<file path="src/rtl/circle_gen.sv">
// Midpoint circle rasteriser: outline or filled disc, clipped to the screen.
// Ports: start/mode/colour/centre/radius in, busy/done out, vga_* pixel stream.
module circle_gen #(
    parameter int SCREEN_W = 160,
    parameter int SCREEN_H = 120,
    parameter int XW = 8,
    parameter int YW = 7,
    parameter int CW = 3
) (
    input  logic          clk,
    input  logic          rst,
    input  logic          start,
    input  logic          mode,
    input  logic [CW-1:0] colour,
    input  logic [XW-1:0] centre_x,
    input  logic [YW-1:0] centre_y,
    input  logic [XW-1:0] radius,
    input  logic          plot_ready,
    output logic          busy,
    output logic          done,
    output logic [XW-1:0] vga_x,
    output logic [YW-1:0] vga_y,
    output logic [CW-1:0] vga_colour,
    output logic          vga_plot
);
    localparam int SW = XW + 2;
    typedef logic signed [SW-1:0] sc_t;
    localparam sc_t X_MAX = sc_t'(SCREEN_W - 1);
    localparam sc_t Y_MAX = sc_t'(SCREEN_H - 1);

    typedef enum logic [2:0] {
        IDLE, LOAD, OUTLINE, SPAN, STEP, DONE
    } state_t;

    state_t        state, state_n;
    logic          mode_r;
    logic [CW-1:0] colour_r;
    sc_t           cx, cy, rad;
    sc_t           offx, offy, d;
    sc_t           sx;
    logic [2:0]    idx;
    logic          span_act;

    logic adv;
    sc_t  cand_x, cand_y;
    logic on_cand;
    sc_t  span_y, half, lo_raw, hi_raw;
    sc_t  span_lo, span_hi, cur_x;
    logic span_ok, span_end;
    sc_t  offy_s, offx_s, d_s;

    always_comb begin
        state_n  = state;
        busy     = 1'b0;
        done     = 1'b0;
        // A registered pixel that is still waiting freezes the datapath.
        adv      = !(vga_plot && !plot_ready);
        cand_x   = cx;
        cand_y   = cy;
        span_y   = cy;
        half     = offx;

        unique case (idx)
            3'd0: begin cand_x = cx + offx; cand_y = cy + offy; end
            3'd1: begin cand_x = cx + offy; cand_y = cy + offx; end
            3'd2: begin cand_x = cx - offy; cand_y = cy + offx; end
            3'd3: begin cand_x = cx - offx; cand_y = cy + offy; end
            3'd4: begin cand_x = cx - offx; cand_y = cy - offy; end
            3'd5: begin cand_x = cx - offy; cand_y = cy - offx; end
            3'd6: begin cand_x = cx + offy; cand_y = cy - offx; end
            3'd7: begin cand_x = cx + offx; cand_y = cy - offy; end
        endcase

        unique case (idx[1:0])
            2'd0: begin span_y = cy + offy; half = offx; end
            2'd1: begin span_y = cy - offy; half = offx; end
            2'd2: begin span_y = cy + offx; half = offy; end
            2'd3: begin span_y = cy - offx; half = offy; end
        endcase

        on_cand = !cand_x[SW-1] && (cand_x <= X_MAX) &&
                  !cand_y[SW-1] && (cand_y <= Y_MAX);

        lo_raw   = cx - half;
        hi_raw   = cx + half;
        span_lo  = lo_raw[SW-1] ? sc_t'(0) : lo_raw;
        span_hi  = (hi_raw > X_MAX) ? X_MAX : hi_raw;
        cur_x    = span_act ? sx : span_lo;
        span_ok  = !span_y[SW-1] && (span_y <= Y_MAX) &&
                   (span_lo <= span_hi);
        span_end = !span_ok || (cur_x >= span_hi);

        offy_s = offy + sc_t'(1);
        if (d[SW-1] || d == sc_t'(0)) begin
            offx_s = offx;
            d_s    = d + offy_s + offy_s + sc_t'(1);
        end else begin
            offx_s = offx - sc_t'(1);
            d_s    = d + ((offy_s - offx_s) <<< 1) + sc_t'(1);
        end

        unique case (state)
            IDLE: if (start) state_n = LOAD;
            LOAD: begin
                busy    = 1'b1;
                state_n = mode_r ? SPAN : OUTLINE;
            end
            OUTLINE: begin
                busy = 1'b1;
                if (adv && idx == 3'd7) state_n = STEP;
            end
            SPAN: begin
                busy = 1'b1;
                if (adv && span_end && idx[1:0] == 2'd3)
                    state_n = STEP;
            end
            STEP: begin
                busy = 1'b1;
                if (adv) begin
                    if (offy_s <= offx_s)
                        state_n = mode_r ? SPAN : OUTLINE;
                    else
                        state_n = DONE;
                end
            end
            DONE: begin
                done = 1'b1;
                if (!start) state_n = IDLE;
            end
            default: state_n = IDLE;
        endcase
    end

    always_ff @(posedge clk) begin
        if (rst) begin
            state      <= IDLE;
            mode_r     <= 1'b0;
            colour_r   <= '0;
            cx         <= '0;
            cy         <= '0;
            rad        <= '0;
            offx       <= '0;
            offy       <= '0;
            d          <= '0;
            sx         <= '0;
            idx        <= '0;
            span_act   <= 1'b0;
            vga_x      <= '0;
            vga_y      <= '0;
            vga_colour <= '0;
            vga_plot   <= 1'b0;
        end else begin
            state <= state_n;
            unique case (state)
                IDLE: if (start) begin
                    mode_r   <= mode;
                    colour_r <= colour;
                    cx       <= sc_t'({2'b00, centre_x});
                    cy       <= sc_t'({{(SW-YW){1'b0}}, centre_y});
                    rad      <= sc_t'({2'b00, radius});
                end
                LOAD: begin
                    offx     <= rad;
                    offy     <= '0;
                    d        <= sc_t'(1) - rad;
                    idx      <= '0;
                    span_act <= 1'b0;
                end
                OUTLINE: if (adv) begin
                    vga_x      <= cand_x[XW-1:0];
                    vga_y      <= cand_y[YW-1:0];
                    vga_colour <= colour_r;
                    vga_plot   <= on_cand;
                    idx        <= idx + 3'd1;
                end
                SPAN: if (adv) begin
                    vga_x      <= cur_x[XW-1:0];
                    vga_y      <= span_y[YW-1:0];
                    vga_colour <= colour_r;
                    vga_plot   <= span_ok;
                    if (span_end) begin
                        span_act <= 1'b0;
                        idx      <= idx + 3'd1;
                    end else begin
                        span_act <= 1'b1;
                        sx       <= cur_x + sc_t'(1);
                    end
                end
                STEP: if (adv) begin
                    vga_plot <= 1'b0;
                    offx     <= offx_s;
                    offy     <= offy_s;
                    d        <= d_s;
                    idx      <= '0;
                    span_act <= 1'b0;
                end
                default: ;
            endcase
        end
    end
endmodule
</file>
<file path="config.mk">
export PLATFORM = ihp-sg13g2
export DESIGN_NAME = circle_gen
export DESIGN_NICKNAME = d
export VERILOG_FILES = /design/src/rtl/circle_gen.sv
export SDC_FILE = /design/constraint.sdc
export NUM_CORES = 1
export LEC_CHECK = 0
export ABC_AREA = 1
export BUFFER_PORTS_ARGS = -buffer_cell sg13g2_buf_2
export CORE_MARGIN = 20
export CORE_UTILIZATION = 45
export DETAILED_ROUTE_END_ITERATION = 6
export SETUP_SLACK_MARGIN = 0.2
export SLEW_MARGIN = 15
export SYNTH_ARGS = -nofsm -noshare
export SYNTH_HDL_FRONTEND = slang
export SYNTH_SLANG_ARGS = --single-unit
</file>
<file path="constraint.sdc">
create_clock -name clk -period 3 [get_ports clk]
set_input_delay 0.6 -clock clk [delete_from_list [all_inputs] [get_ports clk]]
set_output_delay 0.6 -clock clk [all_outputs]
set_load 0.01 [all_outputs]
</file>
* After elaboration in Yosys (flattened, before gate mapping)
Index checks and enable logic that the tools add are counted.
Storage, ports and cells: output and inout port bits 21, input port bits 31, flip-flop bits (word level) 93, logic and storage cells 159
Operators by class: add/subtract/negate cells 21, reduce and logical (&&, ||, !) cells 47, equality and inequality tests 23, $lt $le $gt $ge 7, mux-type cells 43, bitwise gates (word level) 2
Operators by type and width (count):
- one-hot mux 10 bit (4 select lines) | 3
- one-hot mux 10 bit (2 select lines) | 4
- 2-to-1 mux 10 bit | 7
- adder 10 x 2 -> 10 bit, second input constant | 4
- adder 10 bit | 3
- adder 9 x 10 -> 10 bit | 3
- 2-to-1 mux 3 bit | 10
- subtractor 9 x 10 -> 10 bit | 3
- OR reduction 2 bit | 11
- adder 8 x 10 -> 10 bit | 2
- less-or-equal comparator 10 bit | 2
- less-or-equal comparator 10 x 8 -> 1 bit, second input constant | 2
- subtractor 8 x 10 -> 10 bit | 2
- == test 3 bit, second input constant | 6
- one-hot mux 3 bit (6 select lines) | 1
- 2-to-1 mux 8 bit | 2
- inequality test 2 bit, second input constant | 8
- one-hot mux 8 bit (2 select lines) | 1
- 2-to-1 mux 7 bit | 2
- one-hot mux 7 bit (2 select lines) | 1
- == test 3 x 2 -> 1 bit, second input constant | 4
- one-hot mux 3 bit (4 select lines) | 1
- greater-or-equal comparator 10 bit | 1
- greater-than comparator 10 x 9 -> 1 bit, second input constant | 1
- 26 further kinds | 59

* Logic depth before layout (Yosys ltp)
Gate-level depths: netlist of the first run.
word-level depth 14, mapped depth 36, depth with buffers taken out 35

* Worst setup path before layout of the first run
No wires, ideal clock.
path kind reg2reg, start register offx[2], end register sx[0], path buffers 3, setup time 0.117 ns, required time 2.883 ns, data arrival time 2.344 ns, stages on the path, launching flop included 37, slack 0.539 ns, cells stage by stage dfrbpq_1 > buf_16 > inv_8 > o21ai_1 > xnor2_1 > nand2_1 > nand2_2 > nand2_1 > nand2_2 > nand2_2 > nand2_2 > nand2_1 > nand2_2 > nand2_2 > nand2_2 > nand2_2 > nand2_2 > nand2_1 > nand2_1 > nand2_2 > buf_8 > nand3_1 > nand2_1 > nand2_1 > nand2_1 > nor2_2 > nand2_1 > nand2_1 > nand2_2 > nand2_2 > nand2_2 > nand2_2 > nand2_2 > nor2_2 > buf_8 > nand2_2 > nor2b_1
On the way: longest elaborated chain between the ends 10, elaborated cells on any way between the ends 21, those cells by class add/sub: 5; order compare: 4; mux: 5; bitwise: 1; reduce/logical: 6
Ends and longest elaborated chain:
- start: declaration | RTL line 39 | sc_t offx, offy, d;
- start signal: assignment | RTL line 163 | offx <= rad;
- start signal: assignment | RTL line 191 | offx <= offx_s;
- one-hot mux 10 bit (2 select lines) | RTL line 74 | unique case (idx[1:0])
- adder 9 x 10 -> 10 bit | RTL line 85 | hi_raw = cx + half;
- greater-than comparator 10 x 9 -> 1 bit | RTL line 87 | span_hi = (hi_raw > X_MAX) ? X_MAX : hi_raw;
- 2-to-1 mux 10 bit | RTL line 87
- less-or-equal comparator 10 bit | RTL line 90 | (span_lo <= span_hi);
- logical AND 1 bit | RTL line 89 | span_ok = !span_y[SW-1] && (span_y <= Y_MAX) &&
- zero test 1 bit | RTL line 91 | span_end = !span_ok || (cur_x >= span_hi);
- logical OR 1 bit | RTL line 91
- NOT 1 bit (no source line)
- AND reduction 3 bit (no source line)
- end signal: assignment | RTL line 186 | sx <= cur_x + sc_t'(1);
- end: declaration | RTL line 40 | sc_t sx;
Several ways; a longest one is shown, not always the timed one. A chain may end at the register's enable or synchronous reset.

* Final worst setup path of the first run
start register idx[1], end register idx[0]
On the way: longest elaborated chain between the ends 12, elaborated cells on any way between the ends 24, those cells by class add/sub: 2; order compare: 4; eq/ne: 4; mux: 5; reduce/logical: 9
Ends and longest elaborated chain:
- start: declaration | RTL line 41 | logic [2:0] idx;
- start signal: assignment | RTL line 174 | idx <= idx + 3'd1;
- start signal: assignment | RTL line 183 | idx <= idx + 3'd1;
- == test 2 x 1 -> 1 bit, or another cell as far along | RTL line 74
- OR reduction 2 bit (no source line)
- one-hot mux 10 bit (2 select lines) | RTL line 74
- adder 9 x 10 -> 10 bit | RTL line 85
- greater-than comparator 10 x 9 -> 1 bit | RTL line 87
- 2-to-1 mux 10 bit | RTL line 87
- less-or-equal comparator 10 bit | RTL line 90
- logical AND 1 bit | RTL line 89
- zero test 1 bit | RTL line 91
- logical OR 1 bit (*) | RTL line 91
- inequality test 2 bit (no source line) (*)
- AND reduction 5 bit (no source line) (*)
Mark *: on every way between the ends. The rest lies on a longest branch, timed or not.

==> impl_metrics.json, run 1 <==
{
  "status": "finished, violations left",
  "violations": "fanout limit",
  "grt_pass1_vias": 8950,
  "worst_pin_slew_ns": 0.380,
  "synth_cells": 1364,
  "cts_tree": "done",
  "cp_slowest_cell": "dfrbpq_2",
  "finalSetupViolations": 0,
  "gp_congestion": 0.506,
  "critPathLaunchType": "register",
  "cpPeakStageDelay_ns": 0.23,
  "antenna_found_initial": 0,
  "maxCapViolations": 0,
  "cts_made_buffers": 17,
  "nFillCells": 2119,
  "cts_buffer_depth": 2,
  "hold_class": "register to register",
  "cts_sinks": 93,
  "drt-wirelength-per-cell_microns": 22.1,
  "setup_tns_ns": 0,
  "yosys.area.top_type": "dfrbpq_1",
  "post-route-cell-area_sq_um": 18900,
  "slew_violations": 0,
  "place_hpwl_microns": 29200,
  "synth_top_cells_by_count": "nand2_1 (232), inv_1 (166), nor2_1 (141)",
  "clk_latency_ns": 0.30,
  "drt_iter0_drc": 457,
  "track_usage_pct": 9.14,
  "drc": 0,
  "grt_pass1_wl_microns": 55700,
  "syn_to_final_growth_pct": 19.2,
  "drive_gt1_share_pct": 12.5,
  "synth.most_common_cell": "nand2_1",
  "path_max_fanout": 8,
  "die_y_microns": 228,
  "tapCellCount": 0,
  "drv_fanout": 1,
  "wirelength_microns": 36500,
  "core_area_sq_um": 34800,
  "start_util_pct": 45.7,
  "final_cells": 1654,
  "crit_type": "register to register",
  "synth_cell_types": 32,
  "dp.cells": 1550,
  "synth_seq_area_share_pct": 28.7,
  "period_needed_ns": 2.78,
  "synthFlopType": "dfrbpq_1",
  "htree_levels": 4,
  "synth_top_area_share_pct": 28.7,
  "drt_first_pass_iters": 5,
  "arrival_ns": 2.96,
  "die_area_sq_um": 51900,
  "ant_nets": 0,
  "vias": 9386,
  "slew_headroom_pct": 84.8,
  "ys_seq_elements": 93,
  "gr-total-overflow": 0,
  "grt_max_degree": 17,
  "die_w_microns": 228,
  "io_pins": 52,
  "netlist_top_cells_area": "dfrbpq_1 (29%), nand2_1 (11%), xnor2_1 (8.0%)",
  "syn_area_sq_um": 15900,
  "diodes": 0,
  "fin_nets": 1684,
  "port_buffers": 51,
  "clk_pin_slew_ns": 0.03,
  "viasPerCell": 5.67,
  "synth_warnings": 1,
  "period_share_pct": 92.7,
  "fmax_mhz": 359,
  "clock_skew_ns": 0.00670,
  "dpl_cell_area_sq_um": 17200,
  "grt_setup_unrepaired": "true",
  "rows": 49,
  "hold_viol": 0,
  "worst_setup_path_end_kind": "register",
  "required_ns": 3.18,
  "cp_common_cell": "nand2_2",
  "syn_area_per_cell_sq_um": 11.6,
  "cts_root_buf": "buf_8",
  "holdWs_ns": 0.290
}
==> registers in the layout, indices dropped and copies added (netlist names), 3 cells and up <==
register / count
colour_r: 3
cx: 8
cy: 7
d: 10
idx: 3
offx: 10
offy: 10
rad: 8
state: 3
sx: 10
vga_colour: 3
vga_x: 8
vga_y: 7
==> per-stage QoR <==
step,worst slack [ns],utilization [%]
global placement,-0.0304,49.5
CTS,0.204,52.2
detailed placement,-0.0657,49.5
finish,0.218,54.5
global route,-0.0229,54.5
floorplan,0.539,-
==> placed cells by master (no fill, tap or decap), types with 3 or more instances in the layout <==
cell type / count
buf_2: 57
o21ai_1: 128
inv_1: 161
a22oi_1: 34
tiehi: 93
xor2_1: 37
dfrbpq_1: 84
buf_8: 10
nor2_2: 22
nor2_1: 129
nand2_2: 59
a221oi_1: 21
nor4_1: 3
buf_4: 3
a21o_1: 10
buf_16: 16
nand2_1: 210
buf_1: 182
a21oi_1: 119
and2_1: 11
nand3_1: 42
nand2b_1: 39
dfrbpq_2: 9
inv_2: 11
nor2b_1: 20
nor3_1: 14
xnor2_1: 88
nand4_1: 19
a21oi_2: 13
==> path summary, 6_finish.rpt <==
check / cells after the start / slack [ns] / to / startpoint
max reg2reg: 33 / 0.22 / idx[0] / idx[1]
min reg2reg: 2 / 0.29 / vga_colour[2] / colour_r[2]
max: 33 / 0.22 / idx[0] / idx[1]
min: 2 / 0.29 / vga_colour[2] / colour_r[2]
==> layout make-up <==
class / count / area [sq um] / share of cell area [%]
repair buffers: 251 / 2090 / 11.1
tie cells: 93 / 675 / 3.56
inverters: 171 / 969 / 5.11
multi-input cells: 1026 / 9870 / 52.1
clock inverters: 3 / 16.3 / 0.0862
flip-flops and latches: 93 / 4570 / 24.1
clock buffers: 17 / 749 / 3.96
==> repair_timing <==
item	CTS	global route
endpoints found under the setup margin	18	19
hold buffers	0	0
resized for setup	15	70
pin swaps	10	59
setup buffers	20	64
==> critical path: cells and delay by family, from the launching register on <==
family	cells	cell delay (ns)
buffers and inverters	4	0.36
xor gates and xnor gates	1	0.19
DFF	1	0.23
and+or+nand+nor	27	1.73
AOI/OAI and AO/OA	1	0.16
==> kinds of logic after synthesis <==
group,share of synthesized area [%]
buf+inv,10.3
simple gates,29.5
flops,28.7
compound gates,20.1
xor+xnor,11.4
other cells,0.0457
==> metal layers <==
metal | vias up | routed length (microns) | track usage [%]
Metal5 | - | 0 | 0
Metal1 | 4974 | - | -
Metal4 | 0 | 1570 | 0.00850
Metal2 | 4144 | 19200 | 22.8
Metal3 | 268 | 15700 | 14.6
Power of run 1 is not shown: default switching activity piles up to over one toggle a cycle in this logic, so the estimate is an artifact.
==> run 2: changes to the inputs <==
--- a/config.mk
+++ b/config.mk
@@ -8,7 +8,7 @@
 export ABC_AREA = 1
 export BUFFER_PORTS_ARGS = -buffer_cell sg13g2_buf_2
 export CORE_MARGIN = 20
-export CORE_UTILIZATION = 45
+export CORE_UTILIZATION = 30
 export DETAILED_ROUTE_END_ITERATION = 6
 export SETUP_SLACK_MARGIN = 0.2
 export SLEW_MARGIN = 15
==> run 2 against run 1 <==
  * The run still ends with fanout limit unresolved
  * Flip-flop and latch count stayed put
  * Sequential share of layout area is 0.093 points higher
  * Critical path depth is 4 higher
  * Worst hold slack improved by 0.0013 ns
  * Critical path type unchanged
  * Fmax shrank 2.0%
==> impl_metrics.json, run 2 (synthesized netlist as in run 1, its figures left out) <==
{
  "status": "finished, violations left",
  "violations": "fanout limit",
  "vias": 9498,
  "rows": 60,
  "critPathLaunchType": "register",
  "hold_class": "register to register",
  "drt_iter0_drc": 493,
  "slew_violations": 0,
  "path_max_fanout": 8,
  "wl_metal3_microns": 16500,
  "grt_max_degree": 17,
  "maxCapViolations": 0,
  "period_needed_ns": 2.84,
  "die_w_microns": 270,
  "fmax_mhz": 352,
  "crit_family": "buffers and inverters",
  "final_util_pct": 36.2,
  "period_share_pct": 94.6,
  "htree_levels": 4,
  "port_buffers": 51,
  "wl_metal4_microns": 1930,
  "clock_skew_ns": 0.00556,
  "antenna_found_initial": 0,
  "gr-total-overflow": 0,
  "final_cell_mix": "nand2_1 (210), buf_1 (173), inv_1 (166), nor2_1 (134), o21ai_1 (128)",
  "grt_setup_unrepaired": "true",
  "holdWs_ns": 0.291,
  "arrival_ns": 3.03,
  "cts_tree": "done",
  "crit_type": "register to register",
  "grt_pass1_vias": 9113,
  "die_y_microns": 270,
  "cts_buffer_depth": 2,
  "slew_headroom_pct": 82.9,
  "ctsHoldBuffers": 0,
  "cts_root_buf": "buf_8",
  "drv_fanout": 1,
  "start_util_pct": 30.5,
  "diodes": 0,
  "wl_metal2_microns": 19300,
  "cpPeakStageDelay_ns": 0.24,
  "cts_made_buffers": 17,
  "cts_sinks": 93,
  "hold_viol": 0,
  "crit_buf_inv": 17,
  "drc": 0,
  "track_usage_pct": 6.65,
  "fin_nets": 1679,
  "grt_pass1_wl_microns": 57500,
  "drt-wirelength-per-cell_microns": 22.9,
  "die_area_sq_um": 73000,
  "cp_slowest_cell": "dfrbpq_2",
  "io_pins": 52,
  "required_ns": 3.19,
  "ant_nets": 0,
  "place_hpwl_microns": 29300,
  "worst_pin_slew_ns": 0.430,
  "drive_gt1_share_pct": 12.1,
  "layout_commonest_cell": "nand2_1",
  "drt_first_pass_iters": 4,
  "worst_setup_path_end_kind": "register",
  "clk_latency_ns": 0.30,
  "wirelength_microns": 37700,
  "tapCellCount": 0,
  "finalSetupViolations": 0,
  "syn_to_final_growth_pct": 18.7,
  "gp_congestion": 0.497,
  "viasPerCell": 5.76,
  "core_area_sq_um": 52100,
  "clk_pin_slew_ns": 0.03
}
-- run 2: cell count changes in the layout (fill, tap and decap cells not counted), sizes merged --
| cell | change |
|---|---|
| buf | -5 |
-- run 2: routing by layer --
layer | track usage (%) | share of wire, %
Metal2 | 16.3 | 51
Metal3 | 10.7 | 44
Metal5 | 0.0189 | 0.064
Metal4 | 0.142 | 5.1
-- run 2: cell type report --
| class | instances | area, sq um |
|---|---|---|
| Fill cell | 3539 | 33300 |
| Multi-Input combinational cell | 1026 | 9860 |
| Sequential cell | 93 | 4570 |
| Timing Repair Buffer | 246 | 2040 |
| Inverter | 171 | 963 |
| Clock buffer | 17 | 749 |
| Tie cell | 93 | 675 |
| Clock inverter | 3 | 16.3 |
-- run 2: path summary, 6_finish.rpt --
check | start | end | slack (ns) | cells past startpoint
worst max-delay path | idx[1] | sx[0] | 0.16 | 37
worst min-delay path | mode_r | mode_r | 0.29 | 2
worst max register to register | idx[1] | sx[0] | 0.16 | 37
worst min register to register | mode_r | mode_r | 0.29 | 2
-- run 2: metrics by stage --
stage / worst slack (ns) / instance area, sq um / setup TNS [ns] / std cells
after global placement: 0.0788 / 17000 / 0 / 1523
after floorplan: 0.539 / 16600 / 0 / 1456
final: 0.161 / 18900 / 0 / 1649
after global routing: -0.0501 / 18900 / -0.427 / 1649
after CTS: 0.209 / 18000 / 0 / 1571
after detailed placement: 0.0181 / 17000 / 0 / 1523
-- run 2: timing repair --
action / CTS / global route
gates resized for setup: 13 / 60
setup buffers: 28 / 78
setup endpoints to repair: 18 / 20
pin swaps: 11 / 65
-- run 2: worst reg2reg max path: cells and delay by family (launching register included) --
kind,cells,stage delay (ns)
compound gates,1,0.07
xor+xnor,1,0.11
buf+inv,17,1.28
flops,1,0.24
simple gates,18,1.02
Power of run 2 is left out for the same reason.
